<file path="src/rtl/timestamp_timer_nios2_oci_dct_capture.sv">
// Nios II OCI DCT trace capture: armed FIFO capture, valid/ready drain, end-of-test sequencing.
// Optional per-word timestamp when DCT_CAPTURE_TIMESTAMP_EN is defined.
module timestamp_timer_nios2_oci_dct_capture #(
  parameter int DCT_W = 30,
  parameter int CNT_W = 4,
  parameter int DEPTH = 16,
  parameter int TS_W  = 32,
`ifdef DCT_CAPTURE_TIMESTAMP_EN
  localparam int DATA_W = TS_W + CNT_W + DCT_W,
`else
  localparam int DATA_W = CNT_W + DCT_W + 0 * TS_W,
`endif
  localparam int AW = $clog2(DEPTH)
) (
  input  logic              clk,
  input  logic              reset_n,
  input  logic              arm,
  input  logic [DCT_W-1:0]  dct_buffer,
  input  logic [CNT_W-1:0]  dct_count,
  input  logic              dct_wr,
  input  logic              test_ending,
  input  logic              test_has_ended,
  output logic [DATA_W-1:0] rd_data,
  output logic              rd_valid,
  input  logic              rd_ready,
  output logic [AW:0]       fill_level,
  output logic [15:0]       drop_count,
  output logic [1:0]        capture_state,
  output logic              done
);

  typedef enum logic [1:0] {IDLE = 2'b00, CAPTURE = 2'b01, DRAIN = 2'b10, DONE = 2'b11} state_t;

  state_t            state, state_nxt;
  logic [AW:0]       wr_ptr, rd_ptr, rd_ptr_nxt;
  logic [DATA_W-1:0] mem [DEPTH];
  logic [DATA_W-1:0] wdata;
  logic              ended_seen, arm_go;
  logic              full, empty, wr_try, push, drop, pop;

  assign full   = (wr_ptr[AW] != rd_ptr[AW]) && (wr_ptr[AW-1:0] == rd_ptr[AW-1:0]);
  assign empty  = (wr_ptr == rd_ptr);
  assign wr_try = (state == CAPTURE) && dct_wr && (dct_count != '0);
  assign push   = wr_try && !full;
  assign drop   = wr_try && full;
  assign pop    = rd_valid && rd_ready;
  assign rd_ptr_nxt = rd_ptr + {{AW{1'b0}}, pop};

`ifdef DCT_CAPTURE_TIMESTAMP_EN
  logic [TS_W-1:0] ts;
  always_ff @(posedge clk) begin
    if (!reset_n) ts <= '0;
    else          ts <= ts + 1'b1;
  end
  assign wdata = {ts, dct_count, dct_buffer};
`else
  assign wdata = {dct_count, dct_buffer};
`endif

  always_comb begin
    state_nxt = state;
    arm_go    = 1'b0;
    case (state)
      IDLE:    if (arm) begin state_nxt = CAPTURE; arm_go = 1'b1; end
      CAPTURE: if (test_ending || test_has_ended) state_nxt = DRAIN;
      DRAIN:   if ((ended_seen || test_has_ended) && empty) state_nxt = DONE;
      DONE:    if (arm) begin state_nxt = CAPTURE; arm_go = 1'b1; end
      default: state_nxt = IDLE;
    endcase
  end

  always_ff @(posedge clk) begin
    if (!reset_n) begin
      state      <= IDLE;
      ended_seen <= 1'b0;
      drop_count <= '0;
    end else begin
      state <= state_nxt;
      if (arm_go)              ended_seen <= 1'b0;
      else if (test_has_ended) ended_seen <= 1'b1;
      if (arm_go && state == DONE)    drop_count <= '0;
      else if (drop && !(&drop_count)) drop_count <= drop_count + 16'd1;
    end
  end

  always_ff @(posedge clk) begin
    if (push) mem[wr_ptr[AW-1:0]] <= wdata;
  end

  // Output stage prefetches the head after this edge's pop, so back-to-back
  // pops run without bubbles while a fresh write into an empty FIFO costs one extra edge.
  always_ff @(posedge clk) begin
    if (!reset_n) begin
      wr_ptr   <= '0;
      rd_ptr   <= '0;
      rd_valid <= 1'b0;
      rd_data  <= '0;
    end else begin
      if (push) wr_ptr <= wr_ptr + 1'b1;
      rd_ptr   <= rd_ptr_nxt;
      rd_valid <= (wr_ptr != rd_ptr_nxt);
      if (wr_ptr != rd_ptr_nxt) rd_data <= mem[rd_ptr_nxt[AW-1:0]];
    end
  end

  assign fill_level    = wr_ptr - rd_ptr;
  assign capture_state = state;
  assign done          = (state == DONE);

endmodule
</file>
<file path="config.mk">
export PLATFORM = ihp-sg13g2
export DESIGN_NAME = timestamp_timer_nios2_oci_dct_capture
export DESIGN_NICKNAME = d
export VERILOG_FILES = /design/src/rtl/timestamp_timer_nios2_oci_dct_capture.sv
export SDC_FILE = /design/constraint.sdc
export NUM_CORES = 1
export LEC_CHECK = 0
export BUFFER_PORTS_ARGS = -buffer_cell sg13g2_buf_2
export CAP_MARGIN = 40
export CORE_MARGIN = 20
export CORE_UTILIZATION = 61
export CTS_BUF_LIST = sg13g2_buf_16
export DETAILED_ROUTE_END_ITERATION = 8
export GPL_TIMING_DRIVEN = 0
export PLACE_DENSITY = 0.82
export SLEW_MARGIN = 20
export SYNTH_ARGS = -nofsm -noshare
export SYNTH_HDL_FRONTEND = slang
export SYNTH_SLANG_ARGS = --single-unit
</file>
<file path="constraint.sdc">
create_clock -name clk -period 2.1 [get_ports clk]
set_input_delay 0.21 -clock clk [delete_from_list [all_inputs] [get_ports clk]]
set_output_delay 0.21 -clock clk [all_outputs]
set_load 0.005 [all_outputs]
</file>
==> results of run 1 <==
## worst paths after layout
kind	from	endpoint	slack (ps)
worst max register to register	rd_valid	rd_data[7]	70
worst max-delay path	rd_valid	rd_data[7]	70
worst min-delay path	arm	ended_seen	40
worst min register to register	mem[11][14]	mem[11][14]	310
## cells by family after synthesis
| logic type | after synthesis | synth area share (%) |
|---|---|---|
| compound gates | 212 | 3.92 |
| xor+xnor | 38 | 1.04 |
| buf+inv | 251 | 6.44 |
| flops | 608 | 56.4 |
| mux | 713 | 27.0 |
| other cells | 1 | 0.0137 |
| simple gates | 326 | 5.21 |
## placed cells by master (no fill, tap or decap), drive strengths merged, types with 4 or more instances in the layout
cell | synthesis | routed
nand3 | 11 | 11
a221oi | 12 | 12
and2 | 24 | 24
mux2 | 646 | 646
nand2 | 19 | 19
buf | 244 | 570
inv | 7 | 7
a21o | 4 | 4
nand2b | 5 | 5
a21oi | 111 | 111
xnor2 | 21 | 21
and4 | 4 | 4
tiehi | 1 | 608
nor2 | 191 | 191
nor3 | 15 | 15
nor2b | 9 | 9
nand4 | 8 | 8
xor2 | 17 | 17
o21ai | 50 | 50
mux4 | 67 | 67
a22oi | 35 | 35
and3 | 4 | 4
dfrbpq | 608 | 608
nor4 | 30 | 30
## layer usage
| layer | up-vias | wire [microns] | track usage (%) |
|---|---|---|---|
| Metal1 | 9464 | - | - |
| Metal2 | 9465 | 60700 | 33.5 |
| Metal3 | 653 | 50600 | 21.0 |
| Metal4 | 3 | 6360 | 0.797 |
| Metal5 | - | 31 | 0 |
## timing repair
action                     CTS  global route
hold buffers                 0             0
setup endpoints to repair  419           240
setup buffers                4             6
resized for setup          134            80
pin swaps                    1            11
## power breakdown
group | internal [mW] | total (mW) | switching, mW
Sequential | 16.7 | 16.9 | 0.271
Clock | 6.70 | 10.2 | 3.45
Combinational | 1.07 | 2.29 | 1.22
## per-stage QoR
stage / instances / total power [mW] / setup TNS [ps]
floorplan: 2756 / 18.4 / 0
global placement: 2819 / 19.0 / 0
detailed placement: 2976 / 19.2 / -52850
CTS: 3077 / 29.2 / 0
global route: 3082 / 30.0 / -0.488
finish: 3082 / 29.4 / 0
## worst reg2reg max path, delay by kind of cell, from the launching register on
family                    cells  stage delay (ps)
buffers and inverters         7             1000
DFF                           1              190
and+or+nand+nor               3              300
AOI/OAI and AO/OA             3              310
xor gates and xnor gates      1               90
## final cells by class
type / count / area (sq um)
Inverter: 7 / 45.4
Clock buffer: 97 / 4400
Multi-Input combinational cell: 1289 / 19800
Timing Repair Buffer: 230 / 2420
Tie cell: 608 / 4410
Sequential cell: 608 / 29800
Fill cell: 3225 / 21200
Buffer: 243 / 3450
## registers in the layout, summed over array words and instances, names as in the netlist
name,flops
mem,544
rd_valid,1
ended_seen,1
capture_state,2
wr_ptr,5
rd_data,34
drop_count,16
rd_ptr,5
==> results.md, run 1 <==
* Fmax at 493 MHz
* GPL Wtd Cong at 0.479
* CP cell instances: buf_4 -> and2_1 -> buf_2 -> xnor2_1 -> buf_2 -> buf_4 -> nor2_1 -> buf_2 -> buf_2 -> buf_2 -> a22oi_1 -> a21oi_1 -> nor2_1 -> a21oi_1
* Crit share post-route at 96.6%
* Run status: finished with violations
* Worst setup EP type: flop
* Port buffer count at 63
* WL/cell at 38.2 microns
* Cell count after synthesis at 2149
* Worst Tran Pin Value at ~420 ps
* Req. time, crit path at 2300 ps
* Post-synth cell types at 42
* Share of layout cells above drive strength 1 at 14.6%
* Max Slew Vio Count at 0
* Max Cap Viol at 0
* Tot GR Track Use at a little over an eighth
* CP max FO at 8
* DRT Pass-1 Iters at 5
* H-tree depth at 4
* Worst Setup Slack, final at approximately 70 ps
* DR vias/cell at 6.35
* Synth top area share at 56.4%
* CP bufs+invs at 7
* Startpoint Class: flop
* First-pass GRT wire length at 170000 microns
* N_diodes at 0
* Cts bufs inserted at a little over 90
* Worst-path clk slew at 20 ps
* Core footprint at between 0.08 and 0.09 sq mm
* GR Overflow Total at 0
* Hold path depth at 2
* Clk buf depth at 3
* Area added between synthesis and finish at 21.7%
* Top cells by count, synth: 646 x mux2_1, 608 x dfrbpq_1, 186 x nor2_1, 110 x a21oi_1, 105 x buf_1
* Final instance area at roughly 0.064 sq mm
* Crit-path max cell delay at 190 ps
* R2R cell count at 14
* Biggest area consumer among synthesized cells: dfrbpq_1
* Synth top area cells: dfrbpq_1 56%, mux2_1 22%, mux4_1 4.8%
* Initial Util at between 60% and 70%
* Ys Warns at 1
* Sequential cell area fraction in the yosys report at 56.4%
* Hold WC Path Type: in2reg
* Levels on crit path at 14
* Top cell by count, worst path: buf_2
* TAP cells at 0
* Largest net degree at the start of global routing at 17
* Die height at 334 microns
* Setup Viol. Count Final at 0
* Fin Hold WS at 40.6 ps
* Clk root buf: buf_16
* Slowest cell on crit path: dfrbpq_1
* Total number of vias at 19.6k
* DP HPWL at 88700 microns
* TritonCTS clock tree: built
* PwrDens at between 400 and 500 mW/mm^2
* Max-fanout violation count at 1
* Leak at 1840 nW
* Ports at 100
* Initial antenna violation count at 0
* Die ar. at 0.112 sq mm
* Synth Register Bits at 608
* Mapped cell area at 0.0528 sq mm
* Vias in the first global route at 20.2k
* Failing checks: max-fanout violations
* Dominant synthesized flop cell: dfrbpq_1
* Routed Antenna Nets at 0
* Pre-CTS WS at -729 ps
* Die Width at about 330 microns
* Starting DRT DRC Count at 1317
* Most common cell in the synthesized netlist: mux2_1
* Crit path max-delay family: buffers and inverters
* Skew-Pair Late Insertion Delay at 320 ps
* Sink Count at 608
* Crit Path Class: reg2reg
* Crit path time final at 2030 ps
* Max VDD drop at about 13000 uV
* Post-layout util at approximately three quarters
* Final Hold Violating Endpoints at 0
* Placed inst area at 0.0590 sq mm
* Routed wire length at 118000 microns
* Avg Cell Area, Syn at 24.6 sq um
* Worst Skew at 7.75 ps
* NumNets Final at around 3.1k
* Rows at 77
* CP arrival at 2230 ps
* DRC at 0
* Relative slew slack at 83.1%
No activity file was read; power rests on OpenSTA's default activity.
==> run 2, diff against run 1 <==
- PLACE_DENSITY: 0.82 -> 0.9
==> run 2 against run 1 <==
Compared with the run above:
- the flow still finishes with violations (max-fanout violations)
- worst hold slack improved by 14 ps
- critical path depth did not move
- via count rose by 6.2%
- die area did not move
- combinational power rose by 3%
- clock skew rose by 4.2 ps
- non-clock buffer count rose by 1
- maximum frequency fell by 2.1%
- utilization rose by 0.091 points
- total power rose by 0.61%
- cell area rose by 0.12%
- largest power group unchanged
==> results.md, run 2 (synthesized netlist as in run 1, its figures left out) <==
* Sink Count at 608
* Leak at 1900 nW
* R2R cell count at 14
* Die Width at about 330 microns
* Fin Hold WS at roughly 54 ps
* Run status: finished with violations
* Setup Viol. Count Final at 0
* Crit share post-route at 98.7%
* Skew-Pair Late Insertion Delay at 330 ps
* Most frequent cells in the layout: 646 x mux2_1, 608 x tiehi, 607 x dfrbpq_1, 175 x buf_2, 168 x nor2_1
* Failing checks: max-fanout violations
* Metal3 wire length at 51200 microns
* Worst setup EP type: flop
* Worst-path clk slew at 30 ps
* Worst Tran Pin Value at 392 ps
* Final instance area at 0.0644 sq mm
* DRT Pass-1 Iters at 5
* Rows at 77
* Relative slew slack at 84.4%
* TritonCTS clock tree: built
* Req. time, crit path at 2290 ps
* Clk root buf: buf_16
* Hold path depth at 2
* First-pass GRT wire length at 178000 microns
* Cts bufs inserted at 93
* GPL Wtd Cong at roughly 0.47
* Initial antenna violation count at 0
* Ports at 100
* Crit Path Class: reg2reg
* PwrDens at 459 mW/mm^2
* Tot GR Track Use at 14.2%
* Startpoint Class: flop
* Fill cells at 2956
* Pre-CTS WS at -696 ps
* DP HPWL at 89300 microns
* Most common cell after layout, fill and taps aside: mux2_1
* CP arrival at 2270 ps
* Routed Antenna Nets at 0
* Total number of vias at 20.8k
* H-tree depth at 4
* Vias in the first global route at between 20k and 25k
* Clk buf depth at 3
* Worst Skew at 11.9 ps
* Port buffer count at 63
* Max Cap Viol at 0
* Die ar. at 0.112 sq mm
* Starting DRT DRC Count at around 1.7k
* Metal4 WL at 9770 microns
* NumNets Final at 3122
* Max-fanout violation count at 1
* Metal2 Wirelength at about 66000 microns
* Max VDD drop at about 7800 uV
* N_diodes at 0
* Max Slew Vio Count at 0
* Largest net degree at the start of global routing at 17
* Max reg flops at between 500 and 600
* Initial Util at about three fifths
* TAP cells at 0
* Share of layout cells above drive strength 1 at 14.9%
* Core footprint at roughly 0.086 sq mm
* Placed inst area at 0.0590 sq mm
* Total power at slightly below 30 mW
* DR vias/cell at a little under 7
* GR Overflow Total at 0
* CP max FO at 8
* Final Hold Violating Endpoints at 0
* Area added between synthesis and finish at 21.8%
* DRC at 0
* Fmax at about 480 MHz
* WL/cell at 41.4 microns
* Worst Setup Slack, final at 26.6 ps
* Die height at 334 microns
* Crit path time final at 2070 ps
* Hold WC Path Type: in2reg
* Routed wire length at 128000 microns
## run 2: worst max-delay path, stage by stage (launching register included)
cell      delay [ps]
dfrbpq_2         190
buf_8             80
buf_4            100
nand4_1          110
buf_4            120
xnor2_1          170
buf_8            150
buf_1             70
buf_2            140
buf_16           120
mux2_1           170
a221oi_1         210
nor2_2           120
nor2_1            90
a21oi_1           90
## run 2: final cells by class
cell class                      count  area (sq um)  share of cell area [%]
Sequential cell                   608         29800                    46.3
Timing Repair Buffer              231          2450                    3.81
Buffer                            243          3470                    5.38
Multi-Input combinational cell   1289         19800                    30.8
Clock buffer                       97          4400                    6.83
Inverter                            7          45.4                  0.0704
Tie cell                          608          4410                    6.85
## run 2: worst paths after layout
kind	start	endpoint	slack [ps]
setup / recovery	rd_ptr[0]	rd_data[31]	30
hold / removal	arm	ended_seen	50
setup reg to reg	rd_ptr[0]	rd_data[31]	30
hold reg to reg	mem[11][8]	mem[11][8]	320
## run 2: power by group
group / internal [mW] / switching [mW]
clock network: 6.71 / 3.54
registers: 16.7 / 0.287
logic: 1.07 / 1.31
total: 24.4 / 5.13
## run 2: per-layer routing
metal   vias to the layer above  GRT usage, %  part of all wire (%)
Metal3                     1119          20.8                    40
Metal1                     9467             -                     -
Metal2                    10200          36.0                    52
Metal5                        -        0.0640                  0.37
Metal4                       42          1.68                   7.7
## run 2: timing repair
item,4_1_cts,5_1_grt
setup endpoints to repair,419,180
pin swaps,1,9
gates cloned,0,0
hold endpoints to repair,0,0
setup buffers,5,6
gates resized for setup,134,79
hold buffers,0,0
## run 2: per-stage QoR
stage | std cells | TNS [ps] | util [%]
global route | 3083 | -154 | 75.3
detailed placement | 2976 | -54390 | 69.0
global placement | 2819 | 0 | 67.6
floorplan | 2756 | 0 | -
CTS | 3078 | 0 | 74.8
finish | 3083 | 0 | 75.3
